File: src/rtl/seg_pkg.sv
// rtl/seg_pkg.sv - shared types, segment table and select helpers for the scan decoder
package seg_pkg;

   // Scan FSM states
   typedef enum logic [1:0] {
      ST_IDLE   = 2'd0,
      ST_SETTLE = 2'd1,
      ST_HOLD   = 2'd2
   } state_t;

   // All digit selects inactive (active-low bus)
   localparam logic [3:0] SEL_BLANK = 4'b1111;

   // Active-low g..a pattern for each hex nibble; entry i decodes to nibble i
   localparam logic [15:0][6:0] SEG_TABLE = '{
      7'h0E, 7'h06, 7'h21, 7'h46, 7'h03, 7'h08, 7'h10, 7'h00,
      7'h78, 7'h02, 7'h12, 7'h19, 7'h30, 7'h24, 7'h79, 7'h40
   };

   // A select is legal when exactly one active-low bit is driven low
   function automatic logic sel_is_legal(input logic [3:0] sel);
      return $onehot(~sel);
   endfunction

   // Position of the low bit in a legal active-low one-hot select
   function automatic logic [1:0] sel_index(input logic [3:0] sel);
      logic [1:0] idx;
      idx = 2'd0;
      for (int i = 0; i < 4; i++) begin
         if (!sel[i]) begin
            idx = 2'(i);
         end
      end
      return idx;
   endfunction

endpackage

File: src/rtl/seg_pattern_decode.sv
// rtl/seg_pattern_decode.sv - combinational seven-segment pattern to nibble lookup
module seg_pattern_decode
   import seg_pkg::*;
(
   input  logic [6:0] pattern,
   output logic [3:0] nibble,
   output logic       match
);

   // Search the table; nibble stays 0 when no entry matches
   always_comb begin
      nibble = 4'h0;
      match  = 1'b0;
      for (int i = 0; i < 16; i++) begin
         if (pattern == SEG_TABLE[i]) begin
            nibble = 4'(i);
            match  = 1'b1;
         end
      end
   end

endmodule

File: src/rtl/seg_scan_decoder.sv
// rtl/seg_scan_decoder.sv - recovers a 4-digit hex value from a multiplexed 7-seg scan
module seg_scan_decoder
   import seg_pkg::*;
#(
   parameter int SETTLE  = 4,
   parameter int TIMEOUT = 1_000_000
) (
   input  logic        clk,
   input  logic        rst_n,
   input  logic [7:0]  HEX,
   input  logic [3:0]  HEX_DIGIT,
   output logic [15:0] value,
   output logic [3:0]  dp,
   output logic        valid,
   output logic        frame_done,
   output logic        err,
   output logic        stall
);

   localparam int SW = (SETTLE > 1) ? $clog2(SETTLE) : 1;
   localparam int TW = (TIMEOUT > 1) ? $clog2(TIMEOUT + 1) : 1;
   localparam logic [SW-1:0] SETTLE_LAST = SW'(SETTLE - 1);
   localparam logic [TW-1:0] TMO_MAX     = TW'(TIMEOUT);

   state_t        state_q,      state_d;
   logic [3:0]    cur_sel_q,    cur_sel_d;
   logic [SW-1:0] settle_cnt_q, settle_cnt_d;
   logic [7:0]    hex_prev_q,   hex_prev_d;
   logic [3:0]    seen_q,       seen_d;
   logic [15:0]   slot_nib_q,   slot_nib_d;
   logic [3:0]    slot_dp_q,    slot_dp_d;
   logic [15:0]   value_q,      value_d;
   logic [3:0]    dp_q,         dp_d;
   logic          valid_q,      valid_d;
   logic          frame_done_q, frame_done_d;
   logic          err_q,        err_d;
   logic [TW-1:0] tmo_cnt_q,    tmo_cnt_d;
   logic          stall_q,      stall_d;

   logic [3:0] dec_nibble;
   logic       dec_match;
   logic [1:0] cur_idx;
   logic       sel_legal;
   logic       sel_blank;
   logic       sel_illegal;
   logic       commit;

   seg_pattern_decode u_decode (
      .pattern (HEX[6:0]),
      .nibble  (dec_nibble),
      .match   (dec_match)
   );

   assign cur_idx     = sel_index(cur_sel_q);
   assign sel_legal   = sel_is_legal(HEX_DIGIT);
   assign sel_blank   = (HEX_DIGIT == SEL_BLANK);
   assign sel_illegal = !sel_legal && !sel_blank;
   assign commit      = (seen_q == 4'hF);

   // Next-state logic: scan FSM, slot capture, frame commit and timeout
   always_comb begin
      state_d      = state_q;
      cur_sel_d    = cur_sel_q;
      settle_cnt_d = settle_cnt_q;
      hex_prev_d   = HEX;
      seen_d       = seen_q;
      slot_nib_d   = slot_nib_q;
      slot_dp_d    = slot_dp_q;
      value_d      = value_q;
      dp_d         = dp_q;
      valid_d      = valid_q;
      frame_done_d = 1'b0;
      err_d        = 1'b0;

      // A full set of slots is published one cycle after the last capture
      if (commit) begin
         value_d      = slot_nib_q;
         dp_d         = slot_dp_q;
         valid_d      = 1'b1;
         frame_done_d = 1'b1;
         seen_d       = 4'h0;
      end

      if (sel_illegal) begin
         err_d        = 1'b1;
         seen_d       = 4'h0;
         settle_cnt_d = '0;
         state_d      = ST_IDLE;
      end else begin
         case (state_q)
            ST_IDLE: begin
               if (sel_legal) begin
                  cur_sel_d    = HEX_DIGIT;
                  settle_cnt_d = '0;
                  state_d      = ST_SETTLE;
               end
            end
            ST_SETTLE: begin
               if (sel_blank) begin
                  state_d = ST_IDLE;
               end else if (HEX_DIGIT != cur_sel_q) begin
                  cur_sel_d    = HEX_DIGIT;
                  settle_cnt_d = '0;
               end else if (HEX != hex_prev_q) begin
                  settle_cnt_d = '0;
               end else if (settle_cnt_q == SETTLE_LAST) begin
                  // Unmatched patterns still occupy the slot, as nibble 0
                  slot_nib_d[{cur_idx, 2'b00} +: 4] = dec_match ? dec_nibble : 4'h0;
                  slot_dp_d[cur_idx] = ~HEX[7];
                  seen_d[cur_idx]    = 1'b1;
                  err_d              = !dec_match;
                  state_d            = ST_HOLD;
               end else begin
                  settle_cnt_d = settle_cnt_q + 1'b1;
               end
            end
            ST_HOLD: begin
               if (sel_blank) begin
                  state_d = ST_IDLE;
               end else if (HEX_DIGIT != cur_sel_q) begin
                  cur_sel_d    = HEX_DIGIT;
                  settle_cnt_d = '0;
                  state_d      = ST_SETTLE;
               end
            end
            default: begin
               state_d = ST_IDLE;
            end
         endcase
      end

      if (commit) begin
         tmo_cnt_d = '0;
      end else if (tmo_cnt_q != TMO_MAX) begin
         tmo_cnt_d = tmo_cnt_q + 1'b1;
      end else begin
         tmo_cnt_d = tmo_cnt_q;
      end
      stall_d = (tmo_cnt_d == TMO_MAX);
   end

   // State and registered outputs; reset discards any partial frame
   always_ff @(posedge clk or negedge rst_n) begin
      if (!rst_n) begin
         state_q      <= ST_IDLE;
         cur_sel_q    <= SEL_BLANK;
         settle_cnt_q <= '0;
         hex_prev_q   <= 8'hFF;
         seen_q       <= 4'h0;
         slot_nib_q   <= 16'h0000;
         slot_dp_q    <= 4'h0;
         value_q      <= 16'h0000;
         dp_q         <= 4'h0;
         valid_q      <= 1'b0;
         frame_done_q <= 1'b0;
         err_q        <= 1'b0;
         tmo_cnt_q    <= '0;
         stall_q      <= 1'b0;
      end else begin
         state_q      <= state_d;
         cur_sel_q    <= cur_sel_d;
         settle_cnt_q <= settle_cnt_d;
         hex_prev_q   <= hex_prev_d;
         seen_q       <= seen_d;
         slot_nib_q   <= slot_nib_d;
         slot_dp_q    <= slot_dp_d;
         value_q      <= value_d;
         dp_q         <= dp_d;
         valid_q      <= valid_d;
         frame_done_q <= frame_done_d;
         err_q        <= err_d;
         tmo_cnt_q    <= tmo_cnt_d;
         stall_q      <= stall_d;
      end
   end

   assign value      = value_q;
   assign dp         = dp_q;
   assign valid      = valid_q;
   assign frame_done = frame_done_q;
   assign err        = err_q;
   assign stall      = stall_q;

endmodule

File: config.mk
export PLATFORM = ihp-sg13g2
export DESIGN_NAME = seg_scan_decoder
export DESIGN_NICKNAME = d
export VERILOG_FILES = /design/src/rtl/seg_pkg.sv /design/src/rtl/seg_pattern_decode.sv /design/src/rtl/seg_scan_decoder.sv
export SDC_FILE = /design/constraint.sdc
export NUM_CORES = 1
export LEC_CHECK = 0
export BUFFER_PORTS_ARGS = -buffer_cell sg13g2_buf_2
export CAP_MARGIN = 20
export CORE_ASPECT_RATIO = 0.8
export CORE_MARGIN = 20
export CORE_UTILIZATION = 50
export DETAILED_ROUTE_END_ITERATION = 6
export PLACE_DENSITY = 0.68
export SLEW_MARGIN = 30
export SYNTH_ARGS = -nofsm -noshare
export SYNTH_HDL_FRONTEND = slang
export SYNTH_SLANG_ARGS = --single-unit
File: constraint.sdc
create_clock -name clk -period 3.2 [get_ports clk]
set_input_delay 0.32 -clock clk [delete_from_list [all_inputs] [get_ports clk]]
set_output_delay 0.32 -clock clk [all_outputs]
set_load 0.03 [all_outputs]
==> flow_metrics.tcl, run 1 <==
set metrics [dict create \
    status "finished, violations left" \
    violations "fanout limit" \
    synth_most_common_cell "dfrbpq_1" \
    cap_violations 0 \
    cp_max_fo 8 \
    antenna_found_initial 0 \
    postRouteAntennaNets 0 \
    synth_flop_cell "dfrbpq_1" \
    cp.arrival_ns 1.79 \
    numCtsBuffers 17 \
    die-width_um 176 \
    reg2reg_depth 5 \
    place.gp.congestion 0.483 \
    grt_max_degree 17 \
    io_buffers 37 \
    cts_tree "built" \
    grt_overflow 0 \
    grt_pass1_vias 2961 \
    crit_path_end_kind "flop" \
    syn_area_mm2 0.00737 \
    yosysTopAreaCell "dfrbpq_1" \
    drcViolationCount 0 \
    drtIter0Drc 124 \
    worstHoldEndpoint "hex_prev_q[5]$_DFF_PN1_" \
    hp-class "input port to flop" \
    final_layout_size_suffix_gt1_frac 0.127 \
    synth_top_area_frac 0.558 \
    num-fill-cells 749 \
    synth_area_per_cell_um2 20.0 \
    area_growth_pct 10.2 \
    ys_seq_area_frac 0.558 \
    rsz0062_at_grt "no" \
    grt_pass1_wl_um 18200 \
    die_height_um 149 \
    ys_top_cells_by_count "dfrbpq_1, mux2_1, nor2_1" \
    worstHoldStart "HEX[5]" \
    root_buffer "buf_4" \
    ys_seq_elements 84 \
    avgViaCountPerCell 6.25 \
    synth_nets 383 \
    wire_per_inst_um 25.7 \
    cts_setup_buffers 0 \
    cts_resized 0 \
    place_hpwl_um 8620 \
    slew_violations 0 \
    finalSetupViolations 0 \
    peakVddDrop_mv 2.86 \
    dieArea_mm2 0.0261 \
    hold_viol_final 0 \
    hold_depth 2 \
    synth_cells 369 \
    fin_crit_ns 1.59 \
    finalCritPeriodShare 0.495 \
    io_pins 38 \
    worstSetupPathType "flop to flop" \
    grt_use_total 0.0604 \
    register_area_mm2 0.00412 \
    ctsHoldBuffers 0 \
    clock_skew_ns 0.00405 \
    timing.rr.start "cur_sel_q[3]$_DFFE_PN1P_" \
    ff2ff_setup_slack_ns 1.61 \
    ys_top_cells_by_area "dfrbpq_1, mux2_1, xnor2_1" \
    dr_total_vias 2763 \
    fmax_mhz 631 \
    nNetsFinal 446 \
    path_clk_slew_ns 0.04 \
    required_ns 3.41 \
    ys_types 30 \
    clock-sinks 84 \
    wirelength_um 11300 \
    placementRows 28 \
    diodes 0 \
    worstMarginPinSlew_ns 0.355 \
    start_kind "flop" \
    start_util 0.514 \
    max-slew-margin-rel 0.858 \
    multi_input_area_mm2 0.00290 \
    core_mm2 0.0143 \
    p_leak_nw 434 \
    insertion_delay_ns 0.33 \
    r2r_end "slot_nib_q[11]$_DFFE_PN0P_" \
    n_tap_cell 0 \
    drt_first_pass_iters 4 \
    hold_ws_ns 0.122 \
    power.density_mw_per_mm2 270 \
    clk_path_buf_depth 2 \
    drv_fanout 1 \
    yosys_warnings 1 \
    htreeDepth 4 \
    tns_ns 0 \
]
how the worst max path moves through the flow:
stage	to	slack (ns)	start	depth (start not counted)
after floorplan	slot_nib_q[11]$_DFFE_PN0P_	1.67	HEX_DIGIT[3]	8
after global placement	slot_nib_q[3]$_DFFE_PN0P_	1.52	HEX_DIGIT[0]	6
after detailed placement	slot_nib_q[11]$_DFFE_PN0P_	1.45	HEX_DIGIT[0]	6
after CTS	slot_nib_q[11]$_DFFE_PN0P_	1.62	cur_sel_q[3]$_DFFE_PN1P_	5
after global routing	slot_nib_q[11]$_DFFE_PN0P_	1.52	cur_sel_q[3]$_DFFE_PN1P_	5
final	slot_nib_q[11]$_DFFE_PN0P_	1.61	cur_sel_q[3]$_DFFE_PN1P_	5
worst max-delay path, stage by stage, from the launching register on:
cell      delay [ns]
dfrbpq_1        0.26
xnor2_1         0.12
nor4_2          0.26
and4_1          0.32
and4_1          0.31
mux2_1          0.20
cells in the final DEF (no fill, tap or decap), drive strengths merged, types with 7 or more instances in the layout:
master / instances
nor2: 32
inv: 33
xor2: 8
nand3: 10
and2: 7
xnor2: 25
nand2b: 8
nor4: 10
dfrbpq: 84
o21ai: 14
buf: 81
nor3: 10
nand2: 18
and4: 7
nand4: 7
mux2: 46
a21oi: 8
registers in the layout, summed over array words and instances (netlist names):
name          flops
cur_sel_q         4
dp                4
err               1
frame_done        1
hex_prev_q        8
seen_q            4
settle_cnt_q      2
slot_dp_q         4
slot_nib_q       16
stall             1
state_q           2
tmo_cnt_q        20
valid             1
value            16
logic make-up after synthesis:
kind of cell,synth area share
AO/OA/AOI/OAI,0.0509
AND/OR/NAND/NOR,0.164
XOR/XNOR,0.0650
buffers and inverters,0.0480
flip-flops,0.558
multiplexers,0.113
cell type report:
type	count	share of cell area
flip-flops and latches	84	0.507
clock buffers	17	0.0483
inverters	21	0.0141
multi-input cells	244	0.357
repair buffers	64	0.0655
clock inverters	12	0.00804
power by group:
group          internal [mW]  switching (mW)
Sequential              1.43          0.0111
Clock                  0.388           0.275
Combinational         0.0340          0.0539
Total                   1.85           0.340
stage by stage:
| stage | std cells | utilization | worst slack (ns) | total power, mW | cell area [µm²] |
|---|---|---|---|---|---|
| detailed placement | 413 | 0.535 | 1.45 | 1.54 | 7660 |
| global placement | 413 | 0.535 | 1.52 | 1.54 | 7660 |
| finish | 442 | 0.567 | 1.61 | 2.19 | 8120 |
| floorplan | 369 | - | 1.67 | 1.51 | 7370 |
| global route | 442 | 0.567 | 1.52 | 2.26 | 8120 |
| CTS | 442 | 0.567 | 1.62 | 2.21 | 8120 |
per-layer routing:
layer   vias to the layer above  wire length (µm)  global-route usage  share of wire
Metal1                     1474                 -                   -              -
Metal4                        0               146                   0          0.013
Metal5                        -                 0                   0              0
Metal3                       32              5450               0.105           0.48
Metal2                     1257              5750               0.140           0.51
Power figures use the tool's default switching activity.
==> run 2: changes to the inputs <==
Settings changed: ABC_AREA set to 1.
Clock period 3.2 ns to 1.6 ns, I/O delays scaled along.
==> run 2 against run 1 <==
The run ends with fanout limit, setup timing unresolved. Critical path type unchanged. Design area increased by 8.0%. Count of clock-buffer cells in the layout unchanged. Combinational power increased to 2.6 times the previous value. Register-to-register slack got worse by 1.7 ns. Final cell count increased by 31%. Sequential power increased by 100%. Synthesized cell count increased by 18%. Die area decreased by 1.6%. Largest cell class unchanged. Clock power increased by 100%. Global-route usage increased by 1.3 points.
==> flow_metrics.tcl, run 2 <==
set metrics [dict create \
    reg2reg_depth 12 \
    timing.rr.start "tmo_cnt_q[1]$_DFF_PN0_" \
    io_pins 38 \
    num-fill-cells 703 \
    required_ns 1.81 \
    cts_tree "built" \
    final_layout_size_suffix_gt1_frac 0.172 \
    wire_per_inst_um 23.2 \
    htreeDepth 4 \
    drt_first_pass_iters 4 \
    ys_top_cells_by_area "dfrbpq_1, nand2_1, mux2_1" \
    synth_cells 434 \
    postRouteAntennaNets 0 \
    placed_cell_area_mm2 0.00788 \
    synth_top_area_frac 0.571 \
    antenna_found_initial 0 \
    fin_crit_ns 1.68 \
    grt_pass1_wl_um 21600 \
    diodes 0 \
    wl_metal2_um 6930 \
    cap_violations 0 \
    synth_area_per_cell_um2 16.6 \
    wirelength_um 13500 \
    clock_skew_ns 0.0103 \
    n_tap_cell 0 \
    finalCritPeriodShare 1.05 \
    worstHoldStart "HEX[7]" \
    endpoint "stall$_DFF_PN0_" \
    die-width_um 174 \
    cp_max_fo 4 \
    ys_top_cells_by_count "dfrbpq_1, nand2_1, inv_1" \
    insertion_delay_ns 0.33 \
    multi_input_area_mm2 0.00277 \
    cp.arrival_ns 1.89 \
    area_growth_pct 21.6 \
    yosysTopAreaCell "dfrbpq_1" \
    drv_fanout 1 \
    clock-sinks 84 \
    die_height_um 147 \
    fmax_mhz 596 \
    start_kind "flop" \
    slew_violations 0 \
    ys_seq_elements 84 \
    critical-path-top-delay-family "simple AND/OR/NAND/NOR gates" \
    place.gp.congestion 0.493 \
    fin_ws_ns -0.0766 \
    hold_viol_final 0 \
    start_util 0.527 \
    crit_chain "nand2_2 > nor3_2 > nand4_1 > nor3_2 > nand4_1 > buf_2 > nor3_2 > nand4_1 > nor2b_2 > nor2_1 > nor2_2 > nor2b_2" \
    ys_seq_area_frac 0.571 \
    synth_flop_cell "dfrbpq_1" \
    startpoint "tmo_cnt_q[1]$_DFF_PN0_" \
    worstSetupPathDepth 12 \
    status "finished, violations left" \
    core_mm2 0.0137 \
    synth_most_common_cell "dfrbpq_1" \
    grt_use_total 0.0729 \
    fin_area_mm2 0.00877 \
    grt_pass1_vias 3532 \
    synth_nets 448 \
    most-common-layout-cells "dfrbpq_1, inv_1, buf_1, nand2_1, buf_2" \
    grt_max_degree 17 \
    place_hpwl_um 9690 \
    dp_slack_ns -0.145 \
    r2r_end "stall$_DFF_PN0_" \
    p_total_mw 4.46 \
    routed-wl-metal3_um 6190 \
    max_stage_delay_ns 0.19 \
    io_buffers 37 \
    finalSetupViolations 4 \
    cp_num_buf_inv 1 \
    peakVddDrop_mv 5.23 \
    crit_path_top_delay_cell "dfrbpq_2" \
    drtIter0Drc 167 \
    grt_overflow 0 \
    register_area_mm2 0.00412 \
    syn_area_mm2 0.00721 \
    dieArea_mm2 0.0257 \
    power.density_mw_per_mm2 509 \
    avgViaCountPerCell 5.94 \
    rsz0062_at_grt "yes" \
    dr_total_vias 3454 \
    p_leak_nw 353 \
    max-slew-margin-rel 0.882 \
    route.metal4.wl_um 292 \
    root_buffer "buf_4" \
    ys_types 26 \
    clk_path_buf_depth 2 \
    largest_reg_flops 20 \
    violations "fanout limit, setup timing" \
    yosys_warnings 1 \
    crit_path_end_kind "flop" \
    final_common_cell "dfrbpq_1" \
    hp-class "input port to flop" \
    numCtsBuffers 17 \
    ff2ff_setup_slack_ns -0.08 \
    placementRows 27 \
    path_clk_slew_ns 0.04 \
    worstMarginPinSlew_ns 0.297 \
    drcViolationCount 0 \
    nNetsFinal 585 \
    largest_register "tmo_cnt_q" \
    worstSetupPathType "flop to flop" \
]
-- run 2: changes by cell type in the layout (fill, tap and decap cells not counted), sizes merged, moves of 17 or more --
cell | before | now
nor2 | 32 | 50
xnor2 | 25 | 8
mux2 | 46 | 20
buf | 81 | 137
inv | 33 | 73
nand2 | 18 | 62
o21ai | 14 | 38
-- run 2: cell families (layout without fill, tap and decap cells) --
family,count (synthesis),in the layout,share of synthesized area
compound gates,50,50,0.0637
xor+xnor,13,13,0.0262
buf+inv,69,216,0.0556
flops,84,84,0.571
mux,20,20,0.0503
simple gates,198,198,0.233
-- run 2: repair_timing --
| item | CTS | global route |
|---|---|---|
| pin swaps | 8 | 30 |
| resized for setup | 8 | 23 |
| endpoints found under the setup margin | 3 | 30 |
| setup buffers | 15 | 18 |
| hold buffers | 6 | 0 |
| hold endpoints to repair | 6 | 0 |
-- run 2: layer usage --
metal | track usage | vias up | part of all wire
Metal1 | - | 1781 | -
Metal2 | 0.177 | 1600 | 0.51
Metal3 | 0.121 | 67 | 0.46
Metal4 | 0.00107 | 6 | 0.022
Metal5 | 0 | - | 0.0067
-- run 2: per-stage QoR --
| step | hold slack [ns] | TNS, ns | cells | util |
|---|---|---|---|---|
| global placement | 0.274 | -0.139 | 518 | 0.577 |
| CTS | 0.00801 | -0.304 | 568 | 0.627 |
| global route | 0.00177 | -2.40 | 581 | 0.642 |
| floorplan | 0.211 | 0 | 434 | - |
| finish | 0.0206 | -0.150 | 581 | 0.642 |
| detailed placement | 0.275 | -0.221 | 518 | 0.577 |
-- run 2: power by group --
part	total [mW]	switching, mW	internal [mW]
combinational	0.226	0.142	0.0838
clock	1.34	0.568	0.776
sequential	2.89	0.0196	2.87
-- run 2: worst min path at each step --
stage                                              to  slack [ns]  depth (start not counted)
after detailed placement            valid$_DFFE_PN0P_        0.27                          1
final                         hex_prev_q[7]$_DFF_PN1_        0.02                          2
after global routing          hex_prev_q[7]$_DFF_PN1_       0.002                          2
after CTS                     hex_prev_q[7]$_DFF_PN1_       0.008                          2
after global placement    settle_cnt_q[1]$_DFFE_PN0P_        0.27                          2
after floorplan               hex_prev_q[7]$_DFF_PN1_        0.21                          1
-- run 2: layout make-up --
| class | instances | area share |
|---|---|---|
| repair buffers | 126 | 0.123 |
| multi-input cells | 281 | 0.316 |
| clock buffers | 17 | 0.0447 |
| inverters | 61 | 0.0383 |
| clock inverters | 12 | 0.00745 |
| flip-flops and latches | 84 | 0.470 |
==> run 3: changes to the inputs <==
Settings changed: PLACE_DENSITY 0.68 to 0.71.
Clock period 1.6 ns to 1.4 ns, I/O delays scaled along.
==> run 3 against run 2 <==
The run still ends with fanout limit, setup timing unresolved. Largest cell class unchanged. Final cell count up 8.1%. Maximum frequency down 0.50%. Core utilization up 4.2 points. Worst hold slack better by 0.0076 ns. Total power up 16%. First-iteration DRC count up 41%. Register-to-register slack worse by 0.21 ns. Design area up 6.6%. Clock power up 19%. Worst setup slack worse by 0.21 ns.
==> flow_metrics.tcl, run 3 (synthesis results as in run 2) <==
set metrics [dict create \
    dp_cells 569 \
    place_hpwl_um 10100 \
    most-common-layout-cells "buf_1, dfrbpq_1, inv_1, buf_2, nand2_1" \
    largest_register "tmo_cnt_q" \
    io_buffers 37 \
    worstSetupPathType "flop to flop" \
    crit_path_top_delay_cell "dfrbpq_2" \
    grt_max_degree 17 \
    hp-class "input port to flop" \
    area_growth_pct 29.7 \
    final_layout_size_suffix_gt1_frac 0.221 \
    required_ns 1.62 \
    wire_per_inst_um 22.7 \
    antenna_found_initial 0 \
    postRouteAntennaNets 0 \
    crit_chain "nand2_2 > nor3_2 > nand4_1 > nor3_2 > nand3_1 > nor3_2 > nand3_1 > nor3_2 > nor2b_1 > nor2_2 > nand3_1 > nor2b_1" \
    slew_violations 0 \
    insertion_delay_ns 0.35 \
    timing.rr.start "tmo_cnt_q[0]$_DFF_PN0_" \
    grt_util_metal4 0.00214 \
    placementRows 27 \
    io_pins 38 \
    fmax_mhz 593 \
    final_common_cell "buf_1" \
    reg2reg_depth 12 \
    worstHoldEndpoint "cur_sel_q[2]$_DFFE_PN1P_" \
    placed_cell_area_mm2 0.00830 \
    grt_use_metal2 0.188 \
    clk_path_buf_depth 2 \
    cts_tree "built" \
    grt_pass1_wl_um 22500 \
    largest_reg_flops 20 \
    dr_total_vias 3561 \
    drtIter0Drc 236 \
    fin_crit_ns 1.69 \
    rsz0062_at_grt "yes" \
    power.density_mw_per_mm2 554 \
    max-slew-margin-rel 0.802 \
    finalCritPeriodShare 1.20 \
    startpoint "tmo_cnt_q[0]$_DFF_PN0_" \
    start_util 0.527 \
    r2r_end "stall$_DFF_PN0_" \
    clock_skew_ns 0.0122 \
    die_height_um 147 \
    core_mm2 0.0137 \
    use_metal3 0.125 \
    fin_ws_ns -0.285 \
    n_tap_cell 0 \
    status "finished, violations left" \
    cp.arrival_ns 1.90 \
    num-fill-cells 648 \
    place.gp.congestion 0.488 \
    hold_viol_final 0 \
    cap_violations 0 \
    htreeDepth 4 \
    dieArea_mm2 0.0257 \
    grt_pass1_vias 3694 \
    drt_first_pass_iters 5 \
    max_stage_delay_ns 0.20 \
    grt_use_total 0.0766 \
    final_cells 628 \
    p_leak_nw 327 \
    avgViaCountPerCell 5.67 \
    nNetsFinal 629 \
    cp_common_cell "nor3_2" \
    drcViolationCount 0 \
    grt_overflow 0 \
    worstHoldStart "HEX_DIGIT[2]" \
    clock-sinks 84 \
    fin_area_mm2 0.00935 \
    root_buffer "buf_4" \
    numCtsBuffers 17 \
    die-width_um 174 \
    worstMarginPinSlew_ns 0.496 \
    hold_depth 3 \
    ff2ff_setup_slack_ns -0.29 \
    busiest_layer "Metal2" \
    finalSetupViolations 15 \
    crit_path_end_kind "flop" \
    diodes 0 \
    violations "fanout limit, setup timing" \
    cp_max_fo 3 \
    wirelength_um 14300 \
    path_clk_slew_ns 0.04 \
    drv_fanout 1 \
    start_kind "flop" \
    peakVddDrop_mv 7.26 \
    hold_ws_ns 0.0281 \
]
==> run 3: cell types whose count changed in the layout (fill, tap and decap cells not counted), sizes merged <==
cell and change:
dlygate4sd3 -2, buf +49
==> run 3: metrics by stage <==
step,power [mW],util,setup TNS [ns],setup slack [ns]
floorplan,3.47,-,-0.0824,-0.0824
global placement,3.58,0.608,-0.260,-0.105
detailed placement,3.59,0.608,-1.65,-0.198
CTS,5.19,0.671,-0.830,-0.184
global route,5.33,0.684,-5.11,-0.453
finish,5.18,0.684,-1.74,-0.285
==> run 3: critical path: cells and delay by family (launching register included) <==
kind          cells  cell delay, ns
flops             1            0.20
simple gates     12            1.36
==> run 3: cell type report <==
cell class | count | area (µm²) | share of cell area
clock buffers | 20 | 414 | 0.0443
clock inverters | 12 | 65.3 | 0.00699
inverters | 61 | 345 | 0.0369
multi-input cells | 281 | 2870 | 0.307
flip-flops and latches | 84 | 4120 | 0.441
repair buffers | 170 | 1530 | 0.164
==> run 3: report_power, final <==
part | internal [mW] | switching, mW
registers | 3.29 | 0.0203
logic | 0.105 | 0.179
clock network | 0.913 | 0.675
total | 4.30 | 0.874
==> run 3: timing repair <==
item / CTS / global route
pin swaps: 18 / 14
hold buffers: 4 / 0
setup buffers: 28 / 16
hold endpoints to repair: 4 / 0
endpoints found under the setup margin: 30 / 44
gates resized for setup: 25 / 42
==> run 3: metal layers <==
metal	wire length [µm]	part of all wire
Metal2	7400	0.52
Metal3	6460	0.45
Metal4	427	0.030
Metal5	0	0
==> run 3: how the worst max path moves through the flow <==
| stage | end | slack, ns | cells after the start |
|---|---|---|---|
| after floorplan | stall$_DFF_PN0_ | -0.08 | 11 |
| after global placement | stall$_DFF_PN0_ | -0.10 | 14 |
| after detailed placement | stall$_DFF_PN0_ | -0.20 | 11 |
| after CTS | stall$_DFF_PN0_ | -0.18 | 12 |
| after global routing | stall$_DFF_PN0_ | -0.45 | 12 |
| final | stall$_DFF_PN0_ | -0.29 | 12 |
